`src/rtl/simple_dp_ram.sv`:
```
// Simple dual-port RAM: write port a, one-cycle registered read port b.
// Contents are never reset; the read register only updates when enb is high.
module simple_dp_ram #(
    parameter int DATA_WIDTH = 32,
    parameter int ADDR_WIDTH = 4
) (
    input  logic                  clka,
    input  logic                  ena,
    input  logic                  wea,
    input  logic [ADDR_WIDTH-1:0] addra,
    input  logic [DATA_WIDTH-1:0] dina,
    input  logic                  clkb,
    input  logic                  enb,
    input  logic [ADDR_WIDTH-1:0] addrb,
    output logic [DATA_WIDTH-1:0] doutb
);

    localparam int DEPTH = 1 << ADDR_WIDTH;

    logic [DATA_WIDTH-1:0] r_mem [DEPTH];
    logic [DATA_WIDTH-1:0] r_doutb;

    always_ff @(posedge clka) begin
        if (ena && wea) begin
            r_mem[addra] <= dina;
        end
    end

    always_ff @(posedge clkb) begin
        if (enb) begin
            r_doutb <= r_mem[addrb];
        end
    end

    assign doutb = r_doutb;

endmodule

```
`src/rtl/ram_fifo_ctrl.sv`:
```
// First-word-fall-through FIFO around simple_dp_ram; the RAM read register is the output stage.
// Optional occupancy port enabled by defining RAM_FIFO_LEVEL_EN.
module ram_fifo_ctrl #(
    parameter int DATA_WIDTH = 32,
    parameter int ADDR_WIDTH = 4
) (
    input  logic                  clk,
    input  logic                  rst_n,
    input  logic                  clr,
    input  logic                  s_valid,
    output logic                  s_ready,
    input  logic [DATA_WIDTH-1:0] s_data,
    output logic                  m_valid,
    input  logic                  m_ready,
    output logic [DATA_WIDTH-1:0] m_data
`ifdef RAM_FIFO_LEVEL_EN
    ,
    output logic [ADDR_WIDTH:0]   level
`endif
);

    localparam int DEPTH = 1 << ADDR_WIDTH;
    localparam logic [ADDR_WIDTH:0] CNT_FULL = (ADDR_WIDTH + 1)'(DEPTH);

    logic [ADDR_WIDTH-1:0] r_wr_ptr;
    logic [ADDR_WIDTH-1:0] r_rd_ptr;
    logic [ADDR_WIDTH:0]   r_ram_cnt;
    logic                  r_m_valid;

    logic                  w_wr_acc;
    logic                  w_rd_en;
    logic                  w_s_ready;
    logic [ADDR_WIDTH:0]   w_cnt_inc;
    logic [ADDR_WIDTH:0]   w_cnt_dec;

    assign w_s_ready = (r_ram_cnt != CNT_FULL);
    assign w_wr_acc  = s_valid & w_s_ready;
    // Refill the output register whenever it is empty or being drained this cycle.
    assign w_rd_en   = (r_ram_cnt != '0) & (~r_m_valid | m_ready) & ~clr;

    assign w_cnt_inc = {{ADDR_WIDTH{1'b0}}, w_wr_acc};
    assign w_cnt_dec = {{ADDR_WIDTH{1'b0}}, w_rd_en};

    always_ff @(posedge clk or negedge rst_n) begin
        if (!rst_n) begin
            r_wr_ptr  <= '0;
            r_rd_ptr  <= '0;
            r_ram_cnt <= '0;
            r_m_valid <= 1'b0;
        end else if (clr) begin
            r_wr_ptr  <= '0;
            r_rd_ptr  <= '0;
            r_ram_cnt <= '0;
            r_m_valid <= 1'b0;
        end else begin
            if (w_wr_acc) begin
                r_wr_ptr <= r_wr_ptr + 1'b1;
            end
            if (w_rd_en) begin
                r_rd_ptr <= r_rd_ptr + 1'b1;
            end
            r_ram_cnt <= r_ram_cnt + w_cnt_inc - w_cnt_dec;
            if (w_rd_en) begin
                r_m_valid <= 1'b1;
            end else if (m_ready) begin
                r_m_valid <= 1'b0;
            end
        end
    end

    simple_dp_ram #(
        .DATA_WIDTH (DATA_WIDTH),
        .ADDR_WIDTH (ADDR_WIDTH)
    ) u_ram (
        .clka  (clk),
        .ena   (w_wr_acc),
        .wea   (w_wr_acc),
        .addra (r_wr_ptr),
        .dina  (s_data),
        .clkb  (clk),
        .enb   (w_rd_en),
        .addrb (r_rd_ptr),
        .doutb (m_data)
    );

    assign s_ready = w_s_ready;
    assign m_valid = r_m_valid;

`ifdef RAM_FIFO_LEVEL_EN
    assign level = r_ram_cnt + {{ADDR_WIDTH{1'b0}}, r_m_valid};
`endif

endmodule
```
`config.mk`:
```
export PLATFORM = asap7
export DESIGN_NAME = ram_fifo_ctrl
export DESIGN_NICKNAME = d
export VERILOG_FILES = /design/src/rtl/simple_dp_ram.sv /design/src/rtl/ram_fifo_ctrl.sv
export SDC_FILE = /design/constraint.sdc
export NUM_CORES = 1
export LEC_CHECK = 0
export BUFFER_PORTS_ARGS = -buffer_cell BUFx2_ASAP7_75t_R
export CELL_PAD_IN_SITES_DETAIL_PLACEMENT = 0
export CELL_PAD_IN_SITES_GLOBAL_PLACEMENT = 1
export CORE_MARGIN = 1.2
export CORE_UTILIZATION = 40
export CORNER = TC
export CTS_CLUSTER_SIZE = 28
export DETAILED_ROUTE_END_ITERATION = 8
export MAX_ROUTING_LAYER = M5
export PLACE_DENSITY_LB_ADDON = 0.1
export SYNTH_ARGS = -nofsm -noshare
export SYNTH_HDL_FRONTEND = slang
export SYNTH_SLANG_ARGS = --single-unit
```
`constraint.sdc`:
```
# times in ps, capacitances in fF
create_clock -name clk -period 601 [get_ports clk]
set_input_delay 60.1 -clock clk [delete_from_list [all_inputs] [get_ports clk]]
set_output_delay 60.1 -clock clk [all_outputs]
set_load 10 [all_outputs]
```
# ---- Word level (Yosys, flattened, before mapping)
# Memories as Yosys holds them, arrays and structs flattened. A register that Yosys moved wholly into a read port is not among the register bits.
# Index checks and enable logic that the tools add are counted.
dict set report totals {
  mem_bits_rw 512
  regBits 14
  input_bits 37
  word_cells 30
  mem_count 1
  out_inout_bits 34
}
# name depth word_bits read_ports rd_ports_with_merged_regs write_ports line_no
set mem_list {}
lappend mem_list {u_ram.r_mem 16 32 1 1 1 simple_dp_ram.sv:20} ;# logic [DATA_WIDTH-1:0] r_mem [DEPTH];
dict set report classes {
  eq_ne 1
  n_mux 10
  n_reduce_logical 4
  n_addsub 4
  bitwise 6
}
# cell count
set ops {}
lappend ops {{$mux 4} 4}
lappend ops {{$add 4x1->4 const B} 2}
lappend ops {{$add 5x1->5} 1}
lappend ops {{$mux 1} 5}
lappend ops {{$mux 5} 1}
lappend ops {{$ne 5x5->1 const B} 1}
lappend ops {{$reduce_bool 5->1} 1}
lappend ops {{$sub 5x1->5} 1}
lappend ops {{$reduce_bool 2->1} 2}
lappend ops {{$and 1x1->1} 3}
lappend ops {{$reduce_bool 3->1} 1}
lappend ops {{$not 1->1} 2}
lappend ops {{$or 1x1->1} 1}

# ---- Longest topological paths before layout
# Gate-level depths: netlist of run 1.
dict set report depth {
  depth_word 6
  depth_mapped 10
  depth_no_buf 9
}

# ---- Cells and area by module
# Synthesis of run 1 repeated with hierarchy kept, for this count alone.
dict set report unflattened {
  cells_unflattened 2774
  area_unflattened_um2 360.228
}
# mod instances area_each_um2 seq_area_each_um2 cells_each
set modules_own_cells {}
lappend modules_own_cells {simple_dp_ram 1 347.733 158.630 2686}
lappend modules_own_cells {ram_fifo_ctrl 1 12.495 5.307 88}

# ---- Least setup slack after synthesis of run 1
# No wires, ideal clock.
dict set report synth_path {
  path_kind {flip-flop to flip-flop}
  startpoint {register r_ram_cnt[2]}
  endpoint {register r_ram_cnt[2]}
  t_required_ps 582.2
  arrival_ps 389.5
  synth_period_minus_slack_ps 408.3
  path_stages_with_launch 10
  setup_slack_ps 192.7
  n_path_buf 2
  setup_time_ps 18.8
  path_cell_list {DFFASRHQNx1 > AND5x1 > NOR3x1 > BUFx2 > BUFx2 > AND2x2 > FAx1 > XNOR2x2 > XNOR2x2 > AND2x2}
}
dict set report synth_between {
  elab_chain_cells 5
  word_cells_on_any_way 8
  classes_between {add/sub: 2; eq/ne: 1; mux: 1; bitwise: 3; reduce/logical: 1}
}
# element line_no
set synth_lines {}
lappend synth_lines {{from (decl)} ram_fifo_ctrl.sv:27} ;# logic [ADDR_WIDTH:0] r_ram_cnt;
lappend synth_lines {{from (signal assigned)} ram_fifo_ctrl.sv:62} ;# r_ram_cnt <= r_ram_cnt + w_cnt_inc - w_cnt_dec;
lappend synth_lines {{$ne 5x5->1 or $reduce_bool 5->1 (tied branches)} {ram_fifo_ctrl.sv:36, ram_fifo_ctrl.sv:39}}
lappend synth_lines {{$and 1x1->1, on equally long branches} {ram_fifo_ctrl.sv:37, ram_fifo_ctrl.sv:39}}
lappend synth_lines {{$add 5x1->5 or $and 1x1->1 (tied branches)} {ram_fifo_ctrl.sv:62, ram_fifo_ctrl.sv:39}}
lappend synth_lines {{$sub 5x1->5 *} ram_fifo_ctrl.sv:62}
lappend synth_lines {{$mux 5 *} ram_fifo_ctrl.sv:50} ;# end else if (clr) begin
# Every way passes the cells marked *; elsewhere a longest branch is shown, timed or not.
# A chain may end at the register's enable or synchronous reset.

# ---- Worst setup path after layout of run 1
dict set report layout_path {
  startpoint {register r_ram_cnt[2]}
  endpoint {memory u_ram.r_mem[7][17]}
}
dict set report layout_between {
  elab_chain_cells 4
}
# element line_no
set layout_lines {}
lappend layout_lines {{$ne 5x5->1} ram_fifo_ctrl.sv:36} ;# assign w_s_ready = (r_ram_cnt != CNT_FULL);
lappend layout_lines {{$and 1x1->1} ram_fifo_ctrl.sv:37} ;# assign w_wr_acc = s_valid & w_s_ready;
lappend layout_lines {{$mux 1} simple_dp_ram.sv:24} ;# if (ena && wea) begin
lappend layout_lines {{$mux 1 (not written as such)} simple_dp_ram.sv:25} ;# r_mem[addra] <= dina;
lappend layout_lines {{to (decl)} simple_dp_ram.sv:20}
# No other way between the ends.

==> results of run 1 <==
area by class of cell:
cell class | instances | area [sq um] | area share, %
Multi-Input combinational cell | 1845 | 176 | 46.7
Sequential cell | 558 | 164 | 43.6
Clock buffer | 53 | 13.8 | 3.66
Timing Repair Buffer | 116 | 10.4 | 2.76
Tap cell | 278 | 8.11 | 2.15
Inverter | 73 | 3.25 | 0.864
Tie cell | 14 | 0.612 | 0.163
Clock inverter | 5 | 0.423 | 0.112
sequential cells by signal, indices dropped and copies added, names as in the netlist:
signal / flops
r_wr_ptr: 4
r_rd_ptr: 4
u_ram.doutb: 32
m_valid: 1
u_ram.r_mem: 512
r_ram_cnt: 5
how the worst max path moves through the flow:
stage,end,from,slack (ps)
global placement,u_ram.r_mem[7][14],r_ram_cnt[2],195
finish,u_ram.r_mem[7][17],r_ram_cnt[2],172
detailed placement,u_ram.r_mem[7][14],r_ram_cnt[3],188
floorplan,r_ram_cnt[2],r_ram_cnt[2],193
global route,u_ram.r_mem[7][19],r_ram_cnt[2],163
CTS,u_ram.r_mem[7][17],r_ram_cnt[2],184
layer usage:
layer  wire (um)  up-vias  part of all wire, %
M3          3980      969                   46
M4           513      111                  5.9
M2          3950    13209                   45
M5           245        0                  2.8
M7             0        -                    0
M6             0        0                    0
M1             -     9007                    -
logic make-up after synthesis:
group	count (synthesis)
buffers and inverters	326
XOR/XNOR	6
AO/OA/AOI/OAI	946
AND/OR/NAND/NOR	892
flip-flops	558
other	1
adder cells (fa/ha/maj)	1
stage by stage:
step,area (sq um),setup slack (ps),hold WS [ps]
3_5_place_dp,362,188,64.5
4_1_cts,376,184,3.82
5_1_grt,376,163,7.03
6_report,376,172,10.7
3_3_place_gp,362,195,64.6
2_1_floorplan,369,193,38.9
where the power goes:
group | leakage (uW) | internal, uW | switching [uW]
registers | 0.121 | 1520 | 168
clock network | 0.0217 | 480 | 400
logic | 0.202 | 647 | 681
total | 0.345 | 2650 | 1250
placed cells by master (no fill, tap or decap), types with 30 or more instances in the layout:
cell type	instances
AO21x1	580
DFFHQNx1	544
NOR2x1	501
AND2x2	234
AO21x2	159
BUFx2	79
INVx1	71
AO221x1	65
OA211x2	54
NAND2x1	41
BUFx16f	32
OR2x2	30
what timing repair did:
action                                 CTS  global route
gates resized for setup                  0             0
setup buffers                            0             0
endpoints found under the hold margin   18             0
hold buffers                             6             0
==> impl_metrics.csv, run 1 <==
group,metric,value,unit
outcome,run_status,"finished with violations",
outcome,violations,"slew limit",
critical_path,crit_path_max_incr_delay,97,ps
critical_path,cp-start-kind,"flip-flop",
critical_path,arrival,510,ps
global_routing,grt_pass1_wl,12700,um
drt,drt_iter0_drc,660,
synthesis,synth_area_leaders,"DFFHQNx1, AO21x1, NOR2x1",
synthesis,ys_seq_area_share,44.5,%
hold_path,worstHoldStart,"s_data[11]",
synthesis,ys_seq_elements,558,
timing,worstMarginPinSlew,342,ps
cts,numCtsBuffers,34,
die,ios,71,
synthesis,synth_comb_area_leader,"compound AO/OA/AOI/OAI gates",
timing,setup_tns,0,ps
synthesis,synth_top_cell_by_area,"DFFHQNx1",
global_routing,grt_util_m3,18.6,%
timing,finalHoldViolCount,0,
layout,fin_nets,2680,
cts,h-tree-depth,2,
timing,fin_crit_sh,71.3,%
global_routing,grtUsageTotal,12.4,%
die,start_util,40.5,%
timing,clock_skew,10.4,ps
placement,dp.cells,2878,
global_routing,grt_start_max_net_pins,162,
timing,finalSetupViolations,0,
pwr,leakagePower,0.345,uW
drt,wl_per_cell,2.95,um
timing,period_needed,429,ps
die,die_area,1070,sq um
synthesis,synthCells,2730,
drt,via_per_inst,7.92,
global_routing,busiest_layer,"M2",
drt,routed-via-count,23296,
synthesis,ys_async_sr_fraction,2.51,%
critical_path,cp_cell_sequence,"AND4x2 -> AOI211x1 -> AND3x2 -> BUFx6f -> NOR2x1 -> AO21x2",
placement,io_buffers,70,
critical_path,critPathBufInv,1,
pwr,peakVddDrop,0.00483,V
critical_path,crit_cells,6,
layout,antenna_cells,0,
placement,dp_hpwl,4820,um
placement,gp_congestion,0.583,
timing,finalMaxSlewViolations,43,
global_routing,grt_use_m2,24.1,%
synthesis,avgSynthCellArea,0.135,sq um
pwr,power,3900,uW
hold_path,holdPathEnd,"u_ram.r_mem[13][11]",
critical_path,crit_slowest_cell,"AND3x2",
synthesis,yosysTopAreaCellShare,43.1,%
synthesis,synth_ff_type,"DFFHQNx1",
critical_path,reg2reg_from,"r_ram_cnt[2]",
synthesis,synth.distinct_cells,39,
drt,route.detailed.drc,0,
global_routing,grt_pass1_vias,21347,
global_routing,m4_usage,1.57,%
drt,routed_wl,8690,um
synthesis,synth_compound_area_share,25.8,%
synthesis,yosysWarnings,1,
layout,instances_no_fill,2942,
drt,first_pass_iters,5,
critical_path,cpLargestDelayFamily,"simple AND/OR/NAND/NOR gates",
flow_run,max-cap-violations,0,
pwr,powerDensity,10400,nW/um^2
critical_path,crit_fanout,42,
die,die_width,32.7,um
timing,timing.fmax,2330,MHz
cts,cts_root_buf,"BUFx8",
critical_path,reg2reg_to,"u_ram.r_mem[7][17]",
cts,clock_latency,94,ps
hold_path,whs_path_depth,2,
cts,cts_tree,"built",
critical_path,worstPathRequired,683,ps
synthesis,synthAdderAreaFrac,0.0554,%
drt,antenna_left,0,
critical_path,r2r_cells,6,
cts,cts.sinks,558,
layout,drive_above_1_share,25.8,%
hold_path,hold_class,"primary input to flip-flop",
cts,clk_pin_slew_worst_paths,17,ps
critical_path,cp-end-kind,"flip-flop",
layout,finish.utilization,41.4,%
layout,fillers,4338,
synthesis,synth_area,368,sq um
synthesis,synthSimpleGateAreaFrac,21.6,%
timing,rsz0062_at_grt,"no",
synthesis,synth_xor_area_share,0.261,%
global_routing,grt_overflow_total,0,
timing,slew_headroom,-6.88,%
die,rows,111,
critical_path,crit_type,"flip-flop to flip-flop",
cts,cts_buffer_depth,3,
die,coreArea,908,sq um
synthesis,netlist_top_cells_count,"AO21x1, DFFHQNx1, NOR2x1, AND2x2, BUFx2",
critical_path,r2r_slack,172,ps
synthesis,synth.most_common_cell,"AO21x1",
layout,area_growth,2.20,%
die,die_height,32.7,um
Note: power is estimated with default switching activity, not from simulation.
==> inputs of run 2 (changes only) <==
Clock period 601 ps to 340 ps, I/O delays scaled along.
==> impl_metrics.csv, run 2 (same netlist as run 1, synthesis figures left out) <==
group,metric,value,unit
pwr,power,6970,uW
critical_path,crit_type,"flip-flop to flip-flop",
placement,dp.cells,2940,
layout,largest_register_ffs,512,
cts,clk_pin_slew_worst_paths,17,ps
cts,numCtsBuffers,34,
layout,drive_above_1_share,29.1,%
layout,area_growth,6.08,%
critical_path,reg2reg_to,"r_ram_cnt[4]",
layout,final_cell_mix,"AO21x1, DFFHQNx1, NOR2x1",
critical_path,arrival,420,ps
drt,routed_wl,8870,um
cts,cts_setup_buffers,0,
critical_path,r2r_cells,9,
timing,clock_skew,9.17,ps
placement,io_buffers,70,
die,die_area,1070,sq um
timing,worstMarginPinSlew,132,ps
timing,setup_tns,-7.53,ps
timing,setup_ws,-7.53,ps
global_routing,grtUsageTotal,12.6,%
timing,hold_ws,4.86,ps
cts,cts.sinks,558,
layout,instances_no_fill,3064,
drt,first_pass_iters,4,
layout,final_common_cell,"AO21x1",
timing,fin_crit_sh,102,%
layout,fin_nets,2801,
drt,via_per_inst,7.72,
cts,cts_buffer_depth,3,
global_routing,grt_overflow_total,0,
hold_path,hold_class,"primary input to flip-flop",
critical_path,reg2reg_from,"r_ram_cnt[0]",
die,ios,71,
die,start_util,40.5,%
placement,gp_congestion,0.575,
pwr,leakagePower,0.372,uW
outcome,violations,"setup timing",
layout,fillers,4384,
critical_path,cp-start-kind,"flip-flop",
drt,route.detailed.drc,0,
global_routing,grt_pass1_vias,21773,
pwr,powerDensity,17800,nW/um^2
hold_path,holdPathEnd,"u_ram.r_mem[0][27]",
critical_path,cp-end-kind,"flip-flop",
hold_path,worstHoldStart,"s_data[27]",
placement,dp_hpwl,5310,um
drt,routed-via-count,23657,
cts,h-tree-depth,2,
global_routing,grt_start_max_net_pins,73,
die,rows,111,
drt,antenna_left,0,
critical_path,worstPathRequired,413,ps
timing,finalHoldViolCount,0,
layout,final-seq-area,164,sq um
drt,drt_iter0_drc,662,
die,die_width,32.7,um
hold_path,whs_path_depth,3,
global_routing,grt_pass1_wl,13000,um
flow_run,max-cap-violations,0,
cts,cts_tree,"built",
die,die_height,32.7,um
layout,max_flop_register,"u_ram.r_mem",
pwr,peakVddDrop,0.00498,V
drt,wl_per_cell,2.89,um
layout,antenna_cells,0,
timing,timing.fmax,2880,MHz
critical_path,r2r_slack,-8,ps
die,coreArea,908,sq um
cts,cts_root_buf,"BUFx8",
timing,slew_headroom,58.9,%
timing,finalMaxSlewViolations,0,
timing,finalSetupViolations,1,
critical_path,crit_fanout,4,
timing,period_needed,348,ps
layout,multi_input_area,176,sq um
outcome,run_status,"finished with violations",
cts,clock_latency,94,ps
timing,rsz0062_at_grt,"yes",
[run 2: cell count changes in the layout (fill, tap and decap cells not counted), sizes merged]
cell,before,now
INV,78,79
BUF,169,289
CKINVDC,0,1
[run 2: metal layers]
layer,vias to the layer above,track usage [%],part of all wire [%],wire length (um)
M4,102,1.60,5.7,504
M3,879,20.3,49,4310
M1,9249,-,-,-
M2,13427,23.7,44,3900
M5,0,1.44,1.8,157
M7,-,-,0,0
M6,0,-,0,0
[run 2: critical path, stage by stage (launching register included)]
cell and delay (ps):
DFFASRHQNx1 68, AND5x1 50, NOR3x1 20, XNOR2x2 33
OR2x2 25, FAx1 35, INVx1 16, OR4x1 40
AOI21x1 15, OA21x2 22
[run 2: stage by stage]
stage               util [%]  setup WS (ps)  cell area, sq um
floorplan                  -          -33.8               369
global placement        40.9           2.09               372
detailed placement      40.9          0.314               372
CTS                     43.0          -6.28               390
global route            43.0          -15.3               391
finish                  43.0          -7.53               391
[run 2: power by group]
part	total, uW	internal, uW	switching (uW)	leakage [uW]
logic	2460	1230	1220	0.230
registers	2980	2690	290	0.121
clock network	1530	817	715	0.0212
total	6970	4740	2230	0.372
[run 2: worst max path at each step]
stage / from / endpoint / slack, ps / depth (start not counted)
floorplan: r_ram_cnt[3] / r_ram_cnt[2] / -34 / 9
global placement: r_ram_cnt[1] / r_ram_cnt[4] / 2 / 9
detailed placement: r_ram_cnt[0] / r_ram_cnt[4] / 0.3 / 9
CTS: r_ram_cnt[0] / r_ram_cnt[4] / -6 / 9
global route: r_ram_cnt[0] / r_ram_cnt[4] / -15 / 9
finish: r_ram_cnt[0] / r_ram_cnt[4] / -8 / 9
[run 2: cell type report]
cell class                      instances  area share, %
Multi-Input combinational cell       1845           45.0
Sequential cell                       558           42.0
Timing Repair Buffer                  237           6.33
Clock buffer                           52           3.39
Tap cell                              278           2.08
Inverter                               73          0.833
Clock inverter                          7          0.220
Tie cell                               14          0.157
[run 2: what timing repair did]
item	4_1_cts	5_1_grt
pin swaps	0	0
hold buffers	64	1
endpoints found under the hold margin	517	2
resized for setup	0	2
endpoints found under the setup margin	1	3
==> inputs of run 3 (changes only) <==
Settings changed: SYNTH_HIERARCHICAL set to 1, SYNTH_MINIMUM_KEEP_SIZE set to 0.
Clock period 340 ps to 280 ps, I/O delays scaled along.
==> impl_metrics.csv, run 3 <==
group,metric,value,unit
outcome,run_status,"finished with violations",
outcome,violations,"setup timing",
global_routing,grt_pass1_wl,14100,um
synthesis,synth_ff_type,"DFFHQNx1",
critical_path,crit_type,"flip-flop to flip-flop",
global_routing,grt_start_max_net_pins,35,
synthesis,synth_comb_area_leader,"simple AND/OR/NAND/NOR gates",
placement,pre_cts_slack,-64.5,ps
timing,fin_crit_sh,126,%
timing,period_needed,353,ps
timing,finalHoldViolCount,0,
pwr,peakVddDrop,0.00612,V
layout,largest_register_ffs,512,
die,die_width,32.4,um
synthesis,synth_area_leaders,"DFFHQNx1, AO21x1, NOR2x1",
critical_path,reg2reg_from,"r_ram_cnt[3]",
synthesis,synth_compound_area_share,21.9,%
die,rows,110,
synthesis,netlist_top_cells_count,"AO21x1, DFFHQNx1, NOR2x1, NAND2x1, BUFx2",
cts,cts.sinks,558,
placement,gp_congestion,0.599,
cts,cts_tree,"built",
hold_path,whs_path_depth,5,
critical_path,reg2reg_to,"u_ram/r_mem[4][17]",
critical_path,cp-start-kind,"flip-flop",
synthesis,ys_async_sr_fraction,2.51,%
drt,antenna_left,0,
cts,h-tree-depth,2,
synthesis,yosysTopAreaCellShare,44.0,%
drt,routed_wl,11000,um
synthesis,synth.distinct_cells,32,
die,die_height,32.4,um
synthesis,synth.most_common_cell,"AO21x1",
die,ios,71,
die,start_util,40.5,%
synthesis,avgSynthCellArea,0.130,sq um
timing,setup_ws,-73.1,ps
timing,hold_ws,5.16,ps
critical_path,crit_start,"r_ram_cnt[3]",
critical_path,r2r_cells,9,
layout,final_common_cell,"AO21x1",
global_routing,grt_overflow_total,0,
critical_path,r2r_slack,-73,ps
pwr,leakagePower,0.547,uW
synthesis,synth_xor_area_share,0.465,%
synthesis,ys_seq_area_share,45.5,%
layout,drive_above_1_share,41.8,%
global_routing,grt_util_m3,23.7,%
synthesis,synthSimpleGateAreaFrac,24.3,%
layout,final_cell_mix,"AO21x1, DFFHQNx1, NOR2x2",
critical_path,endpoint,"u_ram/r_mem[4][17]",
drt,drt_iter0_drc,602,
timing,rsz0062_at_grt,"yes",
timing,worstMarginPinSlew,104,ps
hold_path,hold_class,"primary input to flip-flop",
synthesis,synth_area,360,sq um
synthesis,synth_top_cell_by_area,"DFFHQNx1",
global_routing,grt_pass1_vias,22310,
global_routing,grt_use_m2,27.0,%
layout,max_flop_register,"u_ram/r_mem",
timing,timing.fmax,2830,MHz
cts,cts_buffer_depth,3,
layout,area_growth,29.7,%
drt,route.detailed.drc,0,
placement,io_buffers,70,
layout,antenna_cells,0,
synthesis,ys_seq_elements,558,
critical_path,arrival,436,ps
die,die_area,1050,sq um
cts,clock_latency,94,ps
die,coreArea,889,sq um
synthesis,yosysWarnings,33,
critical_path,cp-end-kind,"flip-flop",
critical_path,crit_fanout,8,
global_routing,m4_usage,1.39,%
layout,fin_nets,3120,
timing,finalMaxSlewViolations,0,
drt,routed-via-count,25952,
cts,clk_pin_slew_worst_paths,19,ps
drt,via_per_inst,7.68,
layout,finish.utilization,52.6,%
synthesis,synthCells,2774,
pwr,powerDensity,19200,nW/um^2
cts,cts_root_buf,"BUFx8",
cts,numCtsBuffers,34,
timing,slew_headroom,67.5,%
critical_path,worstPathRequired,363,ps
drt,wl_per_cell,3.24,um
synthesis,synthAdderAreaFrac,0.0567,%
flow_run,max-cap-violations,0,
drt,first_pass_iters,4,
global_routing,grtUsageTotal,14.5,%
timing,clock_skew,10.4,ps
timing,finalSetupViolations,548,
global_routing,busiest_layer,"M2",
placement,dp_hpwl,5770,um
-- run 3: cell type report --
class                           instances  area [sq um]
Clock buffer                           56          13.8
Clock inverter                          3         0.510
Fill cell                            4326           421
Inverter                              178          7.99
Multi-Input combinational cell       1803           196
Sequential cell                       558           164
Tap cell                              276          8.05
Tie cell                               14         0.612
Timing Repair Buffer                  492          76.3
Timing Repair inverter                  1        0.0583
-- run 3: layer usage --
metal  wire length, um  share of wire [%]
M2                4540                 41
M6                   0                  0
M7                   0                  0
M4                 665                6.1
M5                 189                1.7
M3                5570                 51
-- run 3: where the power goes --
part / internal (uW) / switching, uW / leakage [uW]
logic: 1690 / 1790 / 0.405
clock network: 1020 / 862 / 0.0214
registers: 3160 / 428 / 0.120
total: 5870 / 3080 / 0.547
-- run 3: cells by family after synthesis --
kind of cell | count (synthesis)
compound gates | 802
xor+xnor | 10
fa+ha+maj | 1
buf+inv | 415
flops | 558
other cells | 1
simple gates | 987
-- run 3: through the flow --
stage	total power [uW]	cell area, sq um	instances	setup TNS [ps]
finish	8960	467	3381	-30556
global route	9190	467	3381	-34139
CTS	8880	436	3296	-23528
detailed placement	6910	394	3071	-19316
global placement	6900	394	3071	-19057
floorplan	6420	396	2787	-22112
-- run 3: worst max-delay path, stage by stage, from the launching register on --
cell and delay [ps]:
DFFASRHQNx1 73, AND4x1 31, AO21x2 34, INVx2 17
AND4x2 50, BUFx3 25, AND2x6 31, BUFx12f 26
NOR2x2 13, AO21x1 23
-- run 3: what timing repair did --
action,CTS,global route
hold endpoints to repair,540,6
gates cloned,49,51
pin swaps,14,24
setup buffers,23,48
gates resized for setup,242,362
hold buffers,94,3
setup endpoints to repair,548,549
-- run 3: worst min-delay path by stage --
stage | endpoint | from
finish | r_rd_ptr[2] | clr
global route | u_ram/r_mem[4][20] | s_data[20]
CTS | u_ram/r_mem[11][3] | s_data[3]
detailed placement | r_ram_cnt[4] | rst_n
global placement | r_ram_cnt[4] | rst_n
floorplan | m_valid | rst_n
